### src/rtl/enemy_vector_sequencer.sv
// enemy_vector_sequencer
//   Walks the vector sprite ROM of each spawned enemy (order 1 -> 2 -> 3) once
//   per frame and presents absolute DAC points over a valid/ready handshake.
//   The enemy inputs are snapshotted on frame_start and held for the frame.
//
// Ports
//   clk, rst_n                 clock, asynchronous active-low reset
//   frame_start                one-cycle frame start pulse (ignored while busy)
//   spawn_enemyN, xenemyN,
//   adr_enemyN (N=1..3)        enemy active flag, x base, sprite ROM start
//   rom_addr / rom_data        sprite ROM port, data valid one cycle after addr
//   point_x/_y/_beam/_valid    point presented to the DAC driver
//   point_ready                DAC driver accepts the point
//   busy                       frame in progress
//   frame_done                 one-cycle pulse in the last cycle of a frame
//
// Build option
//   ENEMY_BLANK_MOVE_EN        emit a beam-off point at the enemy base (x, y)
//                              before the first ROM word of each sprite.
module enemy_vector_sequencer #(
    parameter int ADDRESSWIDTH = 16,
    parameter int DATAWIDTH    = 18,
    parameter int DAC_WIDTH    = 8,
    parameter int Y_ENEMY1     = 200,
    parameter int Y_ENEMY2     = 140,
    parameter int Y_ENEMY3     = 80,
    parameter int MAX_POINTS   = 64
) (
    input  logic                    clk,
    input  logic                    rst_n,
    input  logic                    frame_start,
    input  logic                    spawn_enemy1,
    input  logic                    spawn_enemy2,
    input  logic                    spawn_enemy3,
    input  logic [DAC_WIDTH-1:0]    xenemy1,
    input  logic [DAC_WIDTH-1:0]    xenemy2,
    input  logic [DAC_WIDTH-1:0]    xenemy3,
    input  logic [ADDRESSWIDTH-1:0] adr_enemy1,
    input  logic [ADDRESSWIDTH-1:0] adr_enemy2,
    input  logic [ADDRESSWIDTH-1:0] adr_enemy3,
    output logic [ADDRESSWIDTH-1:0] rom_addr,
    input  logic [DATAWIDTH-1:0]    rom_data,
    output logic [DAC_WIDTH-1:0]    point_x,
    output logic [DAC_WIDTH-1:0]    point_y,
    output logic                    point_beam,
    output logic                    point_valid,
    input  logic                    point_ready,
    output logic                    busy,
    output logic                    frame_done
);

    localparam logic [2:0] S_IDLE   = 3'd0;
    localparam logic [2:0] S_SELECT = 3'd1;
    localparam logic [2:0] S_FETCH  = 3'd2;
    localparam logic [2:0] S_WAIT   = 3'd3;
    localparam logic [2:0] S_EMIT   = 3'd4;
    localparam logic [2:0] S_NEXT   = 3'd5;

    localparam int PCW = (MAX_POINTS > 1) ? $clog2(MAX_POINTS) : 1;

    logic [2:0]                        state_q, state_d;
    logic [1:0]                        idx_q, idx_d;      // 0..2 selects enemy 1..3
    logic [ADDRESSWIDTH-1:0]           ptr_q, ptr_d;
    logic [PCW-1:0]                    pcount_q, pcount_d;
    logic [DATAWIDTH-1:0]              data_q, data_d;
    logic [2:0]                        spawn_q, spawn_d;
    logic [2:0][DAC_WIDTH-1:0]         x_q, x_d;
    logic [2:0][ADDRESSWIDTH-1:0]      adr_q, adr_d;
`ifdef ENEMY_BLANK_MOVE_EN
    logic                              blank_q, blank_d;
`endif

    logic [DAC_WIDTH-1:0] ybase;

    // Base + offset in DAC_WIDTH+1 bits, clamped to full scale on carry.
    function automatic logic [DAC_WIDTH-1:0] sat_add(input logic [DAC_WIDTH-1:0] base,
                                                     input logic [7:0]           off);
        logic [DAC_WIDTH:0] sum;
        sum = {1'b0, base} + (DAC_WIDTH+1)'(off);
        return sum[DAC_WIDTH] ? '1 : sum[DAC_WIDTH-1:0];
    endfunction

    always_comb begin
        case (idx_q)
            2'd0:    ybase = DAC_WIDTH'(Y_ENEMY1);
            2'd1:    ybase = DAC_WIDTH'(Y_ENEMY2);
            default: ybase = DAC_WIDTH'(Y_ENEMY3);
        endcase
    end

    always_comb begin
        state_d  = state_q;
        idx_d    = idx_q;
        ptr_d    = ptr_q;
        pcount_d = pcount_q;
        data_d   = data_q;
        spawn_d  = spawn_q;
        x_d      = x_q;
        adr_d    = adr_q;
`ifdef ENEMY_BLANK_MOVE_EN
        blank_d  = blank_q;
`endif
        case (state_q)
            S_IDLE: begin
                if (frame_start) begin
                    spawn_d = {spawn_enemy3, spawn_enemy2, spawn_enemy1};
                    x_d     = {xenemy3, xenemy2, xenemy1};
                    adr_d   = {adr_enemy3, adr_enemy2, adr_enemy1};
                    idx_d   = 2'd0;
                    state_d = S_SELECT;
                end
            end
            S_SELECT: begin
                if (spawn_q[idx_q]) begin
                    ptr_d    = adr_q[idx_q];
                    pcount_d = '0;
`ifdef ENEMY_BLANK_MOVE_EN
                    // Zero word: dx = dy = 0, beam off, not last.
                    data_d   = '0;
                    blank_d  = 1'b1;
                    state_d  = S_EMIT;
`else
                    state_d  = S_FETCH;
`endif
                end else begin
                    state_d = S_NEXT;
                end
            end
            S_FETCH: state_d = S_WAIT;
            S_WAIT: begin
                data_d  = rom_data;
                state_d = S_EMIT;
            end
            S_EMIT: begin
                if (point_ready) begin
`ifdef ENEMY_BLANK_MOVE_EN
                    if (blank_q) begin
                        blank_d = 1'b0;
                        state_d = S_FETCH;
                    end else
`endif
                    if (data_q[17] || pcount_q == PCW'(MAX_POINTS - 1)) begin
                        state_d = S_NEXT;
                    end else begin
                        ptr_d    = ptr_q + 1'b1;
                        pcount_d = pcount_q + 1'b1;
                        state_d  = S_FETCH;
                    end
                end
            end
            S_NEXT: begin
                if (idx_q == 2'd2) begin
                    state_d = S_IDLE;
                end else begin
                    idx_d   = idx_q + 2'd1;
                    state_d = S_SELECT;
                end
            end
            default: state_d = S_IDLE;
        endcase
    end

    always_ff @(posedge clk or negedge rst_n) begin
        if (!rst_n) begin
            state_q  <= S_IDLE;
            idx_q    <= '0;
            ptr_q    <= '0;
            pcount_q <= '0;
            data_q   <= '0;
            spawn_q  <= '0;
            x_q      <= '0;
            adr_q    <= '0;
`ifdef ENEMY_BLANK_MOVE_EN
            blank_q  <= 1'b0;
`endif
        end else begin
            state_q  <= state_d;
            idx_q    <= idx_d;
            ptr_q    <= ptr_d;
            pcount_q <= pcount_d;
            data_q   <= data_d;
            spawn_q  <= spawn_d;
            x_q      <= x_d;
            adr_q    <= adr_d;
`ifdef ENEMY_BLANK_MOVE_EN
            blank_q  <= blank_d;
`endif
        end
    end

    // Outputs decode registered state only, so reset clears them immediately.
    assign point_valid = (state_q == S_EMIT);
    assign point_x     = point_valid ? sat_add(x_q[idx_q], data_q[15:8]) : '0;
    assign point_y     = point_valid ? sat_add(ybase, data_q[7:0]) : '0;
    assign point_beam  = point_valid & data_q[16];
    assign rom_addr    = (state_q == S_FETCH) ? ptr_q : '0;
    assign busy        = (state_q != S_IDLE);
    assign frame_done  = (state_q == S_NEXT) && (idx_q == 2'd2);

endmodule

### config.mk
export PLATFORM = asap7
export DESIGN_NAME = enemy_vector_sequencer
export DESIGN_NICKNAME = d
export VERILOG_FILES = /design/src/rtl/enemy_vector_sequencer.sv
export SDC_FILE = /design/constraint.sdc
export NUM_CORES = 1
export LEC_CHECK = 0
export ABC_AREA = 1
export BUFFER_PORTS_ARGS = -buffer_cell BUFx3_ASAP7_75t_R
export CAP_MARGIN = 0
export CORE_MARGIN = 1.2
export CORE_UTILIZATION = 50
export CORNER = TC
export CTS_CLUSTER_SIZE = 24
export DETAILED_ROUTE_END_ITERATION = 7
export PLACE_DENSITY = 0.73
export SLEW_MARGIN = 20
export SYNTH_ARGS = -nofsm -noshare
export SYNTH_HDL_FRONTEND = slang
export SYNTH_SLANG_ARGS = --single-unit
### constraint.sdc
# times in ps, capacitances in fF
create_clock -name clk -period 410 [get_ports clk]
set_clock_uncertainty 10 [all_clocks]
set_input_delay 41 -clock clk [delete_from_list [all_inputs] [get_ports clk]]
set_output_delay 41 -clock clk [all_outputs]
set_load 2 [all_outputs]
### asap7_excerpts/config.mk
# Some lines of asap7/config.mk
# A value set with ?= is a default, which the design's own settings replace.
export DONT_USE_CELLS          = *x1p*_ASAP7* *xp*_ASAP7*
export DONT_USE_CELLS          += SDF* ICG*
export PLACE_DENSITY ?= 0.60
export MIN_ROUTING_LAYER       ?= M2
export MIN_CLK_ROUTING_LAYER   ?= M4
export MAX_ROUTING_LAYER       ?= M7
### asap7_excerpts/tech.lef
# Some lines of asap7/lef/asap7_tech_1x_201209.lef
LAYER M2
  TYPE ROUTING ;
  DIRECTION HORIZONTAL ;
  WIDTH 0.018 ;
  PITCH 0.045 0.036 ;
END M2
LAYER M3
  TYPE ROUTING ;
  DIRECTION VERTICAL ;
  PITCH 0.036 ;
  WIDTH 0.018 ;
END M3
LAYER M4
  TYPE ROUTING ;
  DIRECTION HORIZONTAL ;
  PITCH 0.048 ;
  WIDTH 0.024 ;
END M4
LAYER M5
  TYPE ROUTING ;
  DIRECTION VERTICAL ;
  PITCH 0.048 ;
  WIDTH 0.024 ;
END M5
LAYER M6
  TYPE ROUTING ;
  DIRECTION HORIZONTAL ;
  PITCH 0.064 ;
  WIDTH 0.032 ;
END M6
LAYER M7
  TYPE ROUTING ;
  DIRECTION VERTICAL ;
  PITCH 0.064 ;
  WIDTH 0.032 ;
  TYPE ROUTING ;
  DIRECTION VERTICAL ;
END M7
# Some lines of asap7/lef/asap7sc7p5t_28_R_1x_220121a.lef
SITE asap7sc7p5t
  CLASS CORE ;
  SIZE 0.054 BY 0.270 ;
END asap7sc7p5t
### asap7_excerpts/setRC.tcl
# Some lines of asap7/setRC.tcl
# kohm/um and fF/um, for estimates until the routed wires are extracted.
set_layer_rc -layer M2 -resistance 4.62311E-02 -capacitance 1.84542E-01
set_layer_rc -layer M3 -resistance 3.63251E-02 -capacitance 1.53955E-01
set_layer_rc -layer M4 -resistance 2.03083E-02 -capacitance 1.89434E-01
set_layer_rc -layer M5 -resistance 1.93005E-02 -capacitance 1.71593E-01
set_layer_rc -layer M6 -resistance 1.18619E-02 -capacitance 1.76146E-01
set_layer_rc -layer M7 -resistance 1.25311E-02 -capacitance 1.47030E-01
set_wire_rc -signal -resistance 3.23151E-02 -capacitance 1.73323E-01
set_wire_rc -clock -resistance 5.13971E-02 -capacitance 1.44549E-01
### asap7_excerpts/cells.lib
/* Excerpt of the cell library that the flow read, with its values unchanged. It holds, for a
   selection of cell families, the type with the most instances after synthesis of the first run.
   Some cells of the worst setup path after synthesis of the first run are included. Delay tables
   are given for some arcs of that path. Further tables are examples, with their first few index
   points only. Units and nominal conditions, the same in each file, are given once. Everything else
   is left out. */
/* asap7/lib/NLDM/asap7sc7p5t_AO_RVT_TT_nldm_211120.lib.gz */
library (asap7sc7p5t_AO_RVT_TT_nldm_211120) {
  delay_model : table_lookup;
  capacitive_load_unit (1,ff);
  leakage_power_unit : "1pW";
  time_unit : "1ps";
  voltage_unit : "1V";
  nom_temperature : 25;
  nom_voltage : 0.7;
  operating_conditions (PVT_0P7V_25C) {
    process : 1;
    temperature : 25;
    voltage : 0.7;
  }
  cell (AO21x1_ASAP7_75t_R) {
    area : 0.08748;
    leakage_power () {
      value : 121.333;
    }
    pin (Y) {
      direction : output;
      function : "(A1 * A2) + (B)";
      max_capacitance : 46.08;
    }
    pin (A1) {
      direction : input;
      capacitance : 0.556025;
    }
    pin (A2) {
      direction : input;
      capacitance : 0.57002;
    }
    pin (B) {
      direction : input;
      capacitance : 0.570737;
    }
  }
}
/* asap7/lib/NLDM/asap7sc7p5t_INVBUF_RVT_TT_nldm_220122.lib.gz */
library (asap7sc7p5t_INVBUF_RVT_TT_nldm_211120) {
  lu_table_template (delay_template_7x7_x1) {
    variable_1 : input_net_transition;
    variable_2 : total_output_net_capacitance;
  }
  cell (BUFx12f_ASAP7_75t_R) {
    area : 0.26244;
    pin (Y) {
      direction : output;
      function : "A";
      max_capacitance : 368.64;
      timing () {
        related_pin : "A";
        timing_sense : positive_unate;
        timing_type : combinational;
        cell_fall (delay_template_7x7_x1) {
          index_1 ("5, 10, 20, 40, 80, 160, 320");
          index_2 ("5.76, 11.52, 23.04, 46.08, 92.16, 184.32, 368.64");
          values ( \
            "16.2531, 18.6136, 22.5512, 29.5339, 42.7988, 68.9533, 121.104", \
            "18.1214, 20.4883, 24.4453, 31.4325, 44.7167, 70.8636, 122.995", \
            "21.6225, 23.9807, 27.9103, 34.9016, 48.1752, 74.3416, 126.496", \
            "27.5888, 30.0249, 34.0631, 41.1239, 54.4568, 80.5981, 132.747", \
            "35.7581, 38.3931, 42.6129, 49.87, 63.2443, 89.4197, 141.538", \
            "46.9161, 49.8208, 54.4359, 61.9201, 75.4442, 101.596, 153.748", \
            "62.2664, 65.6266, 70.7808, 78.7848, 92.6449, 118.666, 170.649" \
          );
        }
      }
    }
    pin (A) {
      direction : input;
      capacitance : 2.34288;
    }
  }
  cell (INVx1_ASAP7_75t_R) {
    area : 0.04374;
    leakage_power () {
      value : 51.1588;
    }
    pin (Y) {
      direction : output;
      function : "!A";
      max_capacitance : 46.08;
    }
    pin (A) {
      direction : input;
      capacitance : 0.619928;
    }
  }
}
/* asap7/lib/NLDM/asap7sc7p5t_OA_RVT_TT_nldm_211120.lib.gz */
library (asap7sc7p5t_OA_RVT_TT_nldm_211120) {
  lu_table_template (delay_template_7x7_x1) {
    variable_1 : input_net_transition;
    variable_2 : total_output_net_capacitance;
  }
  cell (OAI21x1_ASAP7_75t_R) {
    area : 0.11664;
    pin (Y) {
      direction : output;
      function : "(!A1 * !A2) + (!B)";
      max_capacitance : 46.08;
      timing () {
        related_pin : "A2";
        timing_sense : negative_unate;
        timing_type : combinational;
        cell_fall (delay_template_7x7_x1) {
          index_1 ("5, 10, 20, 40, 80, 160, 320");
          index_2 ("0.72, 1.44, 2.88, 5.76, 11.52, 23.04, 46.08");
          values ( \
            "7.93771, 10.0274, 14.1564, 22.3488, 38.6922, 71.3622, 136.674", \
            "9.15038, 11.2579, 15.4091, 23.6117, 39.9646, 72.624, 137.934", \
            "11.1191, 13.4981, 17.8524, 26.0543, 42.4635, 75.1129, 140.378", \
            "14.0621, 16.9359, 21.9755, 30.9006, 47.2554, 79.7916, 145.194", \
            "17.9028, 21.7487, 28.0838, 38.6772, 56.7831, 89.4328, 155.082", \
            "22.6691, 27.8013, 36.4449, 50.1675, 72.1214, 108.749, 174.267", \
            "28.2211, 35.3071, 47.0391, 65.5644, 94.2023, 138.655, 212.516" \
          );
        }
      }
    }
    pin (A1) {
      direction : input;
      capacitance : 1.1124;
    }
    pin (A2) {
      direction : input;
      capacitance : 0.952497;
    }
    pin (B) {
      direction : input;
      capacitance : 1.25069;
    }
  }
}
/* asap7/lib/NLDM/asap7sc7p5t_SEQ_RVT_TT_nldm_220123.lib */
library (asap7sc7p5t_SEQ_RVT_TT_nldm_220123) {
  power_lut_template (passive_power_template_7x1) {
    variable_1 : input_transition_time;
  }
  cell (DFFASRHQNx1_ASAP7_75t_R) {
    area : 0.37908;
    leakage_power () {
      value : 288.555;
    }
    pin (QN) {
      direction : output;
      function : "IQN";
      max_capacitance : 46.08;
    }
    pin (CLK) {
      direction : input;
      capacitance : 0.462899;
      internal_power () {
        when : "(!D * !RESETN * !SETN * !QN)";
        rise_power (passive_power_template_7x1) {
          index_1 ("5, 10, 20");
          values ( \
            "0.267014, 0.264108, 0.259228" \
          );
        }
      }
    }
    pin (D) {
      direction : input;
      capacitance : 0.561679;
    }
    pin (RESETN) {
      direction : input;
      capacitance : 0.73979;
    }
    pin (SETN) {
      direction : input;
      capacitance : 1.07945;
    }
    ff (IQN,IQNN) {
      clear : "!SETN";
      clocked_on : "CLK";
      next_state : "!D";
      preset : "!RESETN";
    }
  }
}
/* asap7/lib/NLDM/asap7sc7p5t_SIMPLE_RVT_TT_nldm_211120.lib.gz */
library (asap7sc7p5t_SIMPLE_RVT_TT_nldm_211120) {
  lu_table_template (delay_template_7x7_x1) {
    variable_1 : input_net_transition;
    variable_2 : total_output_net_capacitance;
  }
  cell (NAND2x1_ASAP7_75t_R) {
    area : 0.08748;
    leakage_power () {
      value : 91.2355;
    }
    pin (Y) {
      direction : output;
      function : "(!A) + (!B)";
      max_capacitance : 46.08;
      timing () {
        related_pin : "A";
        timing_sense : negative_unate;
        timing_type : combinational;
        cell_rise (delay_template_7x7_x1) {
          index_1 ("5, 10, 20, 40, 80, 160, 320");
          index_2 ("0.72, 1.44, 2.88, 5.76, 11.52, 23.04, 46.08");
          values ( \
            "10.3771, 13.3413, 19.1228, 30.5845, 53.379, 98.8811, 189.833", \
            "12.0925, 15.154, 20.9162, 32.3863, 55.2153, 100.62, 191.583", \
            "15.7507, 18.7545, 24.5881, 36.0576, 58.8838, 104.254, 195.214", \
            "21.3315, 25.3203, 32.1452, 43.7216, 66.2966, 111.945, 202.613", \
            "29.1912, 34.8475, 43.9521, 58.3469, 81.6269, 126.7, 217.199", \
            "40.4332, 48.1528, 60.5689, 80.4883, 110.823, 157.212, 247.532", \
            "57.4361, 67.6185, 84.5849, 111.54, 153.242, 214.379, 309.309" \
          );
        }
      }
    }
    pin (A) {
      direction : input;
      capacitance : 0.990183;
    }
    pin (B) {
      direction : input;
      capacitance : 0.990331;
    }
  }
  cell (NOR2x1_ASAP7_75t_R) {
    area : 0.08748;
    leakage_power () {
      value : 82.0628;
    }
    pin (Y) {
      direction : output;
      function : "(!A * !B)";
      max_capacitance : 46.08;
    }
    pin (A) {
      direction : input;
      capacitance : 1.00136;
    }
    pin (B) {
      direction : input;
      capacitance : 1.01718;
    }
  }
}
# [The excerpt's cells in the synthesized netlist of the first run]
[synth_cells_by_type] cell="AO21x1" n=155 total_area_um2=13.559
[synth_cells_by_type] cell="DFFASRHQNx1" n=120 total_area_um2=45.490
[synth_cells_by_type] cell="NOR2x1" n=103 total_area_um2=9.010
[synth_cells_by_type] cell="INVx1" n=78 total_area_um2=3.412
[synth_cells_by_type] cell="NAND2x1" n=49 total_area_um2=4.287
[synth_cells_by_type] cell="OAI21x1" n=35 total_area_um2=4.082
[synth_cells_by_type] cell="BUFx12f" n=4 total_area_um2=1.050
[synth_cells_by_type] cell="other types (30)" n=228 total_area_um2=24.524
[synth_cells_by_type] cell="total" n=772 total_area_um2=105.413

# [Cell delays on the worst setup path before layout of the first run]
# OpenSTA, ideal clock, no wires.
[synth_launch] path_type="flip-flop to output port" launch_clock_arrival_ps=0.0
[synth_path_arcs] cell="DFFASRHQNx1" pins="CLK->QN" edge_in_out="rise->fall" input_transition_ps=0.0 output_load_fF=2.34 arc_delay_ps=62.1
[synth_path_arcs] cell="BUFx12f" pins="A->Y" edge_in_out="fall->fall" input_transition_ps=34.3 output_load_fF=11.35 arc_delay_ps=28.2
[synth_path_arcs] cell="BUFx6f" pins="A->Y" edge_in_out="fall->fall" input_transition_ps=12.9 output_load_fF=11.62 arc_delay_ps=24.8
[synth_path_arcs] cell="NAND2x1" pins="A->Y" edge_in_out="fall->rise" input_transition_ps=17.9 output_load_fF=1.10 arc_delay_ps=16.6
[synth_path_arcs] cell="AOI21x1" pins="A1->Y" edge_in_out="rise->fall" input_transition_ps=18.2 output_load_fF=1.54 arc_delay_ps=14.6
[synth_path_arcs] cell="OAI21x1" pins="A2->Y" edge_in_out="fall->rise" input_transition_ps=17.2 output_load_fF=2.60 arc_delay_ps=21.0
[synth_path_arcs] cell="INVx1" pins="A->Y" edge_in_out="rise->fall" input_transition_ps=31.6 output_load_fF=1.49 arc_delay_ps=16.2
[synth_path_arcs] cell="FAx1" pins="CI->CON" edge_in_out="fall->rise" input_transition_ps=17.7 output_load_fF=0.62 arc_delay_ps=21.6
[synth_path_arcs] cell="INVx1" pins="A->Y" edge_in_out="rise->fall" input_transition_ps=35.2 output_load_fF=1.72 arc_delay_ps=18.0
[synth_path_arcs] cell="NAND3x1" pins="C->Y" edge_in_out="fall->rise" input_transition_ps=19.9 output_load_fF=2.96 arc_delay_ps=28.9
[synth_path_arcs] cell="OAI21x1" pins="A2->Y" edge_in_out="rise->fall" input_transition_ps=39.4 output_load_fF=1.95 arc_delay_ps=18.6
[synth_path_arcs] cell="AOI21x1" pins="A1->Y" edge_in_out="fall->rise" input_transition_ps=21.9 output_load_fF=8.11 arc_delay_ps=43.3
[synth_path_arcs] cell="AOI21x1" pins="A1->Y" edge_in_out="rise->fall" input_transition_ps=75.6 output_load_fF=2.00 arc_delay_ps=27.4
[synth_path_end] arrival_ps=341.2 required_ps=359.0 slack_ps=17.8

==> impl_metrics.py, run 1 <==
metrics = {
    "power": {
        "peakVddDrop_mv": 5.43,
        "powerDensity_nw_per_um2": 17600,
        "leakage_nw": 116,
    },
    "die": {
        "fp.dieW_um": 16.9,
        "ios": 133,
        "fp.dieH_um": 16.9,
        "num_rows": 53,
        "die-area_um2": 286,
        "coreArea_um2": 207,
        "start_util": 0.509,
    },
    "routing": {
        "drcViolationCount": 0,
        "dr_wl_m4_um": 253,
        "drt_iter0_drc": 235,
        "num_vias": 9002,
        "wl_m2_um": 950,
        "postRouteAntennaNets": 0,
        "wirelength_um": 2540,
        "route.m3.wl_um": 1250,
        "vias_per_cell": 6.33,
        "dr.pass1.iters": 3,
        "avgRoutedWirePerCell_um": 1.78,
    },
    "synthesis": {
        "async_flop_share": 1.00,
        "syn_avg_cell_area_um2": 0.137,
        "yosysWarnings": 1,
        "synth_ff_type": "DFFASRHQNx1",
        "ys_seq_area_frac": 0.432,
        "syn_inst": 772,
        "yosysUniqueCellTypes": 37,
        "synthTopCellsByArea": "DFFASRHQNx1, AO21x1, NOR2x1, NAND2x1, OAI21x1",
        "synth_top_area_frac": 0.432,
        "synth_area_leader_cell": "DFFASRHQNx1",
        "syn_area_um2": 105,
        "ys_ff_latch": 120,
    },
    "timing": {
        "setup_violations": 15,
        "setup_ws_ps": -55.0,
        "relSlewSlack": 0.354,
        "worst_pin_slew_ps": 207,
        "period_needed_ps": 465,
        "tns_ps": -557,
        "fin_hold_ws_ps": 3.95,
        "rsz0062_at_grt": "true",
        "hold_viol_final": 0,
        "max_freq_ghz": 2.15,
        "fin_crit_sh": 1.13,
        "maxSlewViolCount": 0,
    },
    "worst_setup_path": {
        "required_ps": 359,
        "slowest_delay_ps": 77,
        "cp_slowest_cell": "DFFASRHQNx1",
        "critical_path_buf_inv_count": 5,
        "path_cells": "INVx5 -> BUFx3 -> NAND3x2 -> OAI21x1 -> XOR2x2 -> INVx1 -> OAI21x1 -> AOI21x1 -> BUFx6f -> AOI21x1 -> BUFx3",
        "critPathArrivalTime_ps": 414,
        "reg2reg_to": "pcount_q[5]$_DFFE_PN0P_",
        "path_max_fanout": 8,
        "cpLargestDelayFamily": "buffers and inverters",
        "end_kind": "output pin",
        "timing.rr.start": "idx_q[1]$_DFFE_PN0P_",
        "rrSetupSlack_ps": 48,
        "r2r_cells": 11,
        "start_kind": "flop",
        "setup.worst_path.class": "flop to output pin",
    },
    "grt": {
        "grt_first_pass_wirelength_um": 3970,
        "grt_pass1_vias": 8311,
        "grt_use_total": 0.107,
        "grt_max_degree": 84,
        "grt_overflow": 0,
    },
    "clocking": {
        "h-tree-depth": 4,
        "cts_tree": "done",
        "clockBufferDepth": 2,
        "root_buffer": "BUFx4",
        "cts_inserted_buffers": 17,
        "cts_sinks": 120,
        "clkTransAtPathRegs_ps": 16,
        "clk_latency_ps": 84,
    },
    "cells_and_area": {
        "syn_to_final_growth_pct": 43.6,
        "nFillCells": 1033,
        "diodes": 0,
        "final_nets": 1403,
        "post-route-util": 0.731,
        "fin_cells": 1423,
        "drive_above_1_share": 0.423,
    },
    "placed_design": {
        "dp_slack_ps": 10.7,
        "port_buffers": 132,
        "dp.cells": 1106,
        "dp.final_hpwl_um": 1680,
        "place_congestion": 0.571,
    },
    "worst_hold_path": {
        "hp-class": "input pin to async pin",
    },
    "run_status": {
        "violations": "setup timing",
        "outcome": "finished, violations left",
    },
    "flow_run": {
        "drv_cap": 0,
    },
}
-- worst max-delay path by stage --
stage,from,depth (start not counted),to,slack [ps]
after floorplan,idx_q[0]$_DFFE_PN0P_,12,point_x[5],18
after global placement,idx_q[0]$_DFFE_PN0P_,12,point_x[6],15
after detailed placement,idx_q[0]$_DFFE_PN0P_,12,point_x[6],11
after CTS,idx_q[1]$_DFFE_PN0P_,11,point_x[1],-54
after global routing,idx_q[1]$_DFFE_PN0P_,11,point_x[4],-74
final,idx_q[1]$_DFFE_PN0P_,11,point_x[4],-55
-- state kept, by name, indices dropped and copies added (netlist names) --
name,flops
data_q,18
idx_q,2
adr_q,48
spawn_q,3
x_q,24
state_q,3
pcount_q,6
ptr_q,16
-- power breakdown --
part           switching, mW  internal, mW
logic                  0.795         0.781
registers              0.136         0.566
clock network          0.170         0.210
total                   1.10          1.56
-- synthesized netlist by cell type (all sizes together), types with 2 or more instances --
cell,count
OAI22,4
OAI21,35
OR2,2
NAND3,6
AOI22,4
AOI211,3
BUF,46
AO32,5
OA21,16
NOR3,3
DFFASRHQN,120
OA211,2
XOR2,13
AND2,29
AO21,155
INV,82
XNOR2,5
OR3,12
AND3,39
NOR2,103
FA,2
NAND2,51
AOI21,31
-- stage by stage --
step	total power [mW]	cell area, µm²
2_1_floorplan	1.87	111
3_3_place_gp	2.05	124
3_5_place_dp	2.06	124
4_1_cts	2.64	149
5_1_grt	2.76	151
6_report	2.66	151
-- timing repair --
action | 4_1_cts | 5_1_grt
endpoints found under the setup margin | 17 | 17
resized for setup | 19 | 2
cloned | 2 | 0
pin swaps | 12 | 1
setup buffers | 19 | 1
endpoints found under the hold margin | 132 | 27
hold buffers | 234 | 30
-- cell families (layout without fill, tap and decap cells) --
| family | after synthesis | count (layout) | synth area share |
|---|---|---|---|
| xor+xnor | 18 | 18 | 0.0274 |
| fa+ha+maj | 3 | 3 | 0.00512 |
| other cells | 1 | 120 | 0.000415 |
| compound gates | 256 | 256 | 0.242 |
| flops | 120 | 120 | 0.432 |
| simple gates | 246 | 246 | 0.216 |
| buf+inv | 128 | 554 | 0.0775 |
-- placed cells by master (no fill, tap or decap), types with 31 or more instances in the layout --
cell,count
NAND2x1,47
NOR2x1,103
AOI21x1,31
TIEHIx1,120
BUFx3,164
OAI21x1,35
AND3x1,38
INVx1,74
AO21x1,155
DFFASRHQNx1,120
BUFx2,264
-- worst reg2reg max path, stage delays in order, from the launching register on --
cell and delay [ps]:
DFFASRHQNx1 79, INVx5 23, NAND2x2 13, BUFx3 30, INVx2 27, NAND2x1 16
AND3x1 22, AOI21x1 17, AND2x4 36, INVx4 26, OR2x2 32, AOI21x1 12
-- per-layer routing --
layer / GRT usage / up-vias
M1: - / 3478
M3: 0.212 / 573
M7: 0 / -
M6: 0 / 0
M2: 0.256 / 4859
M5: 0.0313 / 2
M4: 0.0265 / 90
-- layout make-up --
type | instances | area [µm²] | area share
clock buffers | 19 | 3.78 | 0.0249
clock inverters | 13 | 2.16 | 0.0143
inverters | 82 | 3.86 | 0.0255
multi-input cells | 523 | 52.1 | 0.344
flip-flops and latches | 120 | 45.5 | 0.300
well taps | 106 | 3.09 | 0.0204
tie cells | 120 | 5.25 | 0.0347
repair buffers | 439 | 35.6 | 0.235
repair inverters | 1 | 0.0875 | 0.000578
Power figures use the tool's default switching activity.
==> run 2, diff against run 1 <==
CELL_PAD_IN_SITES_DETAIL_PLACEMENT = 2   (was not set)
CELL_PAD_IN_SITES_GLOBAL_PLACEMENT = 2   (was not set)
CORE_UTILIZATION = 38   (was 50)
PLACE_DENSITY = not set   (was 0.73)
PLACE_DENSITY_LB_ADDON = 0.1   (was not set)
==> impl_metrics.py, run 2 (same netlist as run 1, synthesis figures left out) <==
metrics = {
    "cells_and_area": {
        "final_cell_mix": "BUFx2, BUFx3, AO21x1",
        "largestRegisters": "adr_q (48), x_q (24), data_q (18)",
        "final_common_cell": "BUFx2",
        "post-route-util": 0.556,
        "diodes": 0,
        "regMostFlops": "adr_q",
        "drive_above_1_share": 0.422,
        "syn_to_final_growth_pct": 44.0,
        "final_nets": 1401,
        "largest_reg_flops": 48,
    },
    "power": {
        "switchingPower_mw": 1.23,
        "combPwrFrac": 0.601,
        "powerDensity_nw_per_um2": 18400,
        "p_seq_frac": 0.257,
        "peakVddDrop_mv": 6.20,
        "p_clk_frac": 0.142,
        "p_int_mw": 1.56,
        "leakage_nw": 116,
        "p_sw_frac": 0.441,
    },
    "worst_setup_path": {
        "required_ps": 359,
        "start_kind": "flop",
        "critPathArrivalTime_ps": 446,
        "end_kind": "output pin",
        "setup.worst_path.class": "flop to output pin",
        "path_max_fanout": 6,
    },
    "timing": {
        "worst_pin_slew_ps": 337,
        "hold_viol_final": 0,
        "period_needed_ps": 497,
        "max_freq_ghz": 2.01,
        "rsz0062_at_grt": "true",
        "setup_ws_ps": -86.8,
        "setup_violations": 16,
        "fin_crit_sh": 1.21,
        "relSlewSlack": -0.0530,
        "maxSlewViolCount": 53,
    },
    "placed_design": {
        "dp_slack_ps": -0.402,
        "port_buffers": 132,
        "dp.final_hpwl_um": 1950,
        "place_congestion": 0.550,
    },
    "clocking": {
        "cts_inserted_buffers": 17,
        "h-tree-depth": 4,
        "cts_tree": "done",
        "clockBufferDepth": 2,
        "clk_latency_ps": 86,
        "root_buffer": "BUFx4",
        "clkTransAtPathRegs_ps": 16,
        "cts_sinks": 120,
    },
    "die": {
        "fp.dieH_um": 19.1,
        "ios": 133,
        "fp.dieW_um": 19.1,
        "die-area_um2": 363,
        "coreArea_um2": 273,
        "start_util": 0.386,
        "num_rows": 61,
    },
    "grt": {
        "grt_first_pass_wirelength_um": 5290,
        "grt_pass1_vias": 9155,
        "grt_overflow": 0,
        "grt_use_total": 0.115,
        "grt_max_degree": 107,
    },
    "routing": {
        "vias_per_cell": 7.00,
        "dr.pass1.iters": 4,
        "postRouteAntennaNets": 0,
        "avgRoutedWirePerCell_um": 2.88,
        "drcViolationCount": 0,
        "num_vias": 10100,
        "drt_iter0_drc": 263,
        "wirelength_um": 4140,
    },
    "run_status": {
        "outcome": "finished, violations left",
        "violations": "slew limit, setup timing",
    },
    "flow_run": {
        "drv_cap": 0,
    },
    "worst_hold_path": {
        "hp-class": "input pin to flop",
    },
}
## run 2: critical path: stages, from the launching register on
cell and delay (ps):
DFFASRHQNx1 74, INVx5 17, NAND2x1 21, NOR2x1 22, OAI21x1 27, INVx2 14, FAx1 27, INVx1 22
NAND3x1 32, NOR2x1 18, OAI21x1 16, XOR2x2 30, AOI21x1 12, BUFx3 23
## run 2: cell type report
cell class,count,area [µm²]
Clock buffer,19,3.78
Clock inverter,13,1.97
Fill cell,1965,121
Inverter,82,3.85
Multi-Input combinational cell,523,52.0
Sequential cell,120,45.5
Tap cell,122,3.56
Tie cell,120,5.25
Timing Repair Buffer,438,36.0
## run 2: metrics by stage
stage	instance area, µm²	TNS (ps)	cells	hold slack [ps]	total power [mW]
2_1_floorplan	111	0	891	9.84	1.87
3_3_place_gp	124	0	1119	51.3	2.06
3_5_place_dp	124	-0.402	1119	51.8	2.08
4_1_cts	149	-725	1403	-22.6	2.66
5_1_grt	152	-1169	1437	1.78	2.87
6_report	152	-1007	1437	5.78	2.79
## run 2: timing repair
item                                    in CTS  in global routing
setup buffers                               16                  7
cloned                                       1                  0
endpoints found under the setup margin      16                 17
pin swaps                                   10                 16
hold buffers                               235                 26
hold endpoints to repair                   146                 17
resized for setup                           11                  7
## run 2: power groups by stage
stage / Clock [mW] / Sequential [mW] / Combinational, mW
after floorplan: 0 / 0.683 / 1.19
after global routing: 0.407 / 0.726 / 1.74
final: 0.397 / 0.719 / 1.68
after detailed placement: 0 / 0.710 / 1.37
after CTS: 0.390 / 0.703 / 1.56
after global placement: 0 / 0.709 / 1.35
## run 2: path summary, 6_finish.rpt
kind                                               from  cells after the start  slack (ps)                      end
worst max-delay path               idx_q[1]$_DFFE_PN0P_                     13         -87               point_x[6]
worst min-delay path                       spawn_enemy1                      4           6   spawn_q[0]$_DFFE_PN0P_
worst min register to register  pcount_q[5]$_DFFE_PN0P_                      1          52  pcount_q[5]$_DFFE_PN0P_
min in group asynchronous                         rst_n                      5           9     ptr_q[2]$_DFFE_PN0P_
max in group asynchronous                         rst_n                      7         265     adr_q[3]$_DFFE_PN0P_
worst max register to register   state_q[2]$_DFFE_PN0P_                      6          15    adr_q[43]$_DFFE_PN0P_
## run 2: per-layer routing
metal / global-route usage / wire (µm) / vias up
M5: 0.0231 / 122 / 2
M6: 0 / 0 / 0
M3: 0.247 / 2180 / 781
M2: 0.264 / 1480 / 5695
M1: - / - / 3476
M7: 0 / 0 / -
M4: 0.0259 / 357 / 100
==> run 3, diff against run 2 <==
SETUP_SLACK_MARGIN = 5.0   (was not set)
==> impl_metrics.py, run 3 (same netlist as run 1, synthesis figures left out) <==
metrics = {
    "worst_setup_path": {
        "setup.worst_path.class": "flop to output pin",
        "cpLargestDelayFamily": "buffers and inverters",
        "start_kind": "flop",
        "slowest_delay_ps": 74,
        "path_max_fanout": 8,
        "path_cells": "INVx5 -> NAND2x1 -> NOR2x1 -> OAI21x1 -> INVx2 -> FAx1 -> INVx1 -> NAND3x1 -> OAI21x1 -> AOI21x1 -> BUFx6f -> AOI21x1 -> BUFx3",
        "cp_slowest_cell": "DFFASRHQNx1",
        "critical_path_buf_inv_count": 5,
        "required_ps": 359,
        "end_kind": "output pin",
        "critPathArrivalTime_ps": 439,
        "r2r_cells": 11,
        "cp_num_cells": 13,
    },
    "placed_design": {
        "place_area_um2": 124,
        "dp.final_hpwl_um": 1950,
        "port_buffers": 132,
        "place_congestion": 0.550,
        "dp.cells": 1119,
        "dp_slack_ps": -0.402,
    },
    "timing": {
        "relSlewSlack": 0.0827,
        "fin_crit_sh": 1.20,
        "setup_ws_ps": -80.3,
        "hold_viol_final": 0,
        "period_needed_ps": 490,
        "worst_pin_slew_ps": 294,
        "max_freq_ghz": 2.04,
        "setup_violations": 16,
        "tns_ps": -965,
        "fin_hold_ws_ps": 4.25,
        "maxSlewViolCount": 0,
        "rsz0062_at_grt": "true",
    },
    "cells_and_area": {
        "largest_reg_flops": 48,
        "final_cell_mix": "BUFx2, BUFx3, AO21x1",
        "seq_area_um2": 45.5,
        "fin_area_um2": 152,
        "final_nets": 1401,
        "regMostFlops": "adr_q",
        "post-route-util": 0.556,
        "final_common_cell": "BUFx2",
        "fin_cells": 1437,
        "syn_to_final_growth_pct": 44.1,
        "diodes": 0,
        "largestRegisters": "adr_q (48), x_q (24), data_q (18)",
        "multi_input_area_um2": 52.1,
        "drive_above_1_share": 0.422,
        "nFillCells": 1956,
    },
    "die": {
        "ios": 133,
        "coreArea_um2": 273,
        "fp.dieW_um": 19.1,
        "fp.dieH_um": 19.1,
        "num_rows": 61,
        "die-area_um2": 363,
        "start_util": 0.386,
    },
    "routing": {
        "num_vias": 10100,
        "postRouteAntennaNets": 0,
        "vias_per_cell": 7.03,
        "dr.pass1.iters": 4,
        "avgRoutedWirePerCell_um": 2.87,
        "drcViolationCount": 0,
        "drt_iter0_drc": 246,
        "wirelength_um": 4120,
    },
    "grt": {
        "grt_max_degree": 107,
        "grt_pass1_vias": 9159,
        "grt_first_pass_wirelength_um": 5290,
        "grt_overflow": 0,
        "grt_use_total": 0.115,
    },
    "power": {
        "finalPower_mw": 2.80,
        "leakage_nw": 117,
        "powerDensity_nw_per_um2": 18400,
        "peakVddDrop_mv": 6.39,
    },
    "clocking": {
        "h-tree-depth": 4,
        "cts_tree": "done",
        "cts_sinks": 120,
        "clk_latency_ps": 85,
        "cts_inserted_buffers": 17,
        "clkTransAtPathRegs_ps": 17,
        "clockBufferDepth": 2,
        "root_buffer": "BUFx4",
    },
    "run_status": {
        "outcome": "finished, violations left",
        "violations": "setup timing",
    },
    "worst_hold_path": {
        "min_delay_path_depth": 4,
        "hp-class": "input pin to flop",
    },
    "flow_run": {
        "drv_cap": 0,
    },
}
==> run 3: worst paths after layout <==
path | startpoint | to | slack, ps
max in group asynchronous | rst_n | adr_q[2]$_DFFE_PN0P_ | 264
setup / recovery | idx_q[1]$_DFFE_PN0P_ | point_x[7] | -80
hold / removal | spawn_enemy1 | spawn_q[0]$_DFFE_PN0P_ | 4
min in group asynchronous | rst_n | ptr_q[2]$_DFFE_PN0P_ | 9
hold reg to reg | pcount_q[5]$_DFFE_PN0P_ | pcount_q[5]$_DFFE_PN0P_ | 51
setup reg to reg | idx_q[1]$_DFFE_PN0P_ | pcount_q[5]$_DFFE_PN0P_ | 25
==> run 3: area by class of cell <==
cell class / count / area share
clock buffers: 19 / 0.0249
repair buffers: 438 / 0.237
flip-flops and latches: 120 / 0.299
inverters: 82 / 0.0253
tie cells: 120 / 0.0345
well taps: 122 / 0.0234
clock inverters: 13 / 0.0130
multi-input cells: 523 / 0.343
==> run 3: layer usage <==
metal,global-route usage,vias to the layer above,wire length (µm)
M1,-,3474,-
M2,0.264,5744,1470
M3,0.247,773,2160
M4,0.0259,111,369
M5,0.0231,0,127
M6,0,0,0
M7,0,-,0
==> run 3: power breakdown <==
group          internal [mW]  switching [mW]
Sequential             0.565           0.154
Combinational          0.787           0.896
Clock                  0.210           0.189
==> run 3: worst register-to-register path, delay by kind of cell, from the launching register on <==
kind | cells | stage delay [ps]
buffers and inverters | 4 | 114
flip-flops | 1 | 76
AND/OR/NAND/NOR | 5 | 138
AO/OA/AOI/OAI | 2 | 28
==> run 3: repair_timing <==
item,CTS,global route
setup buffers,16,7
endpoints found under the setup margin,17,17
gates resized for setup,12,7
pin swaps,10,16
hold buffers,235,26
gates cloned,1,0
hold endpoints to repair,146,17
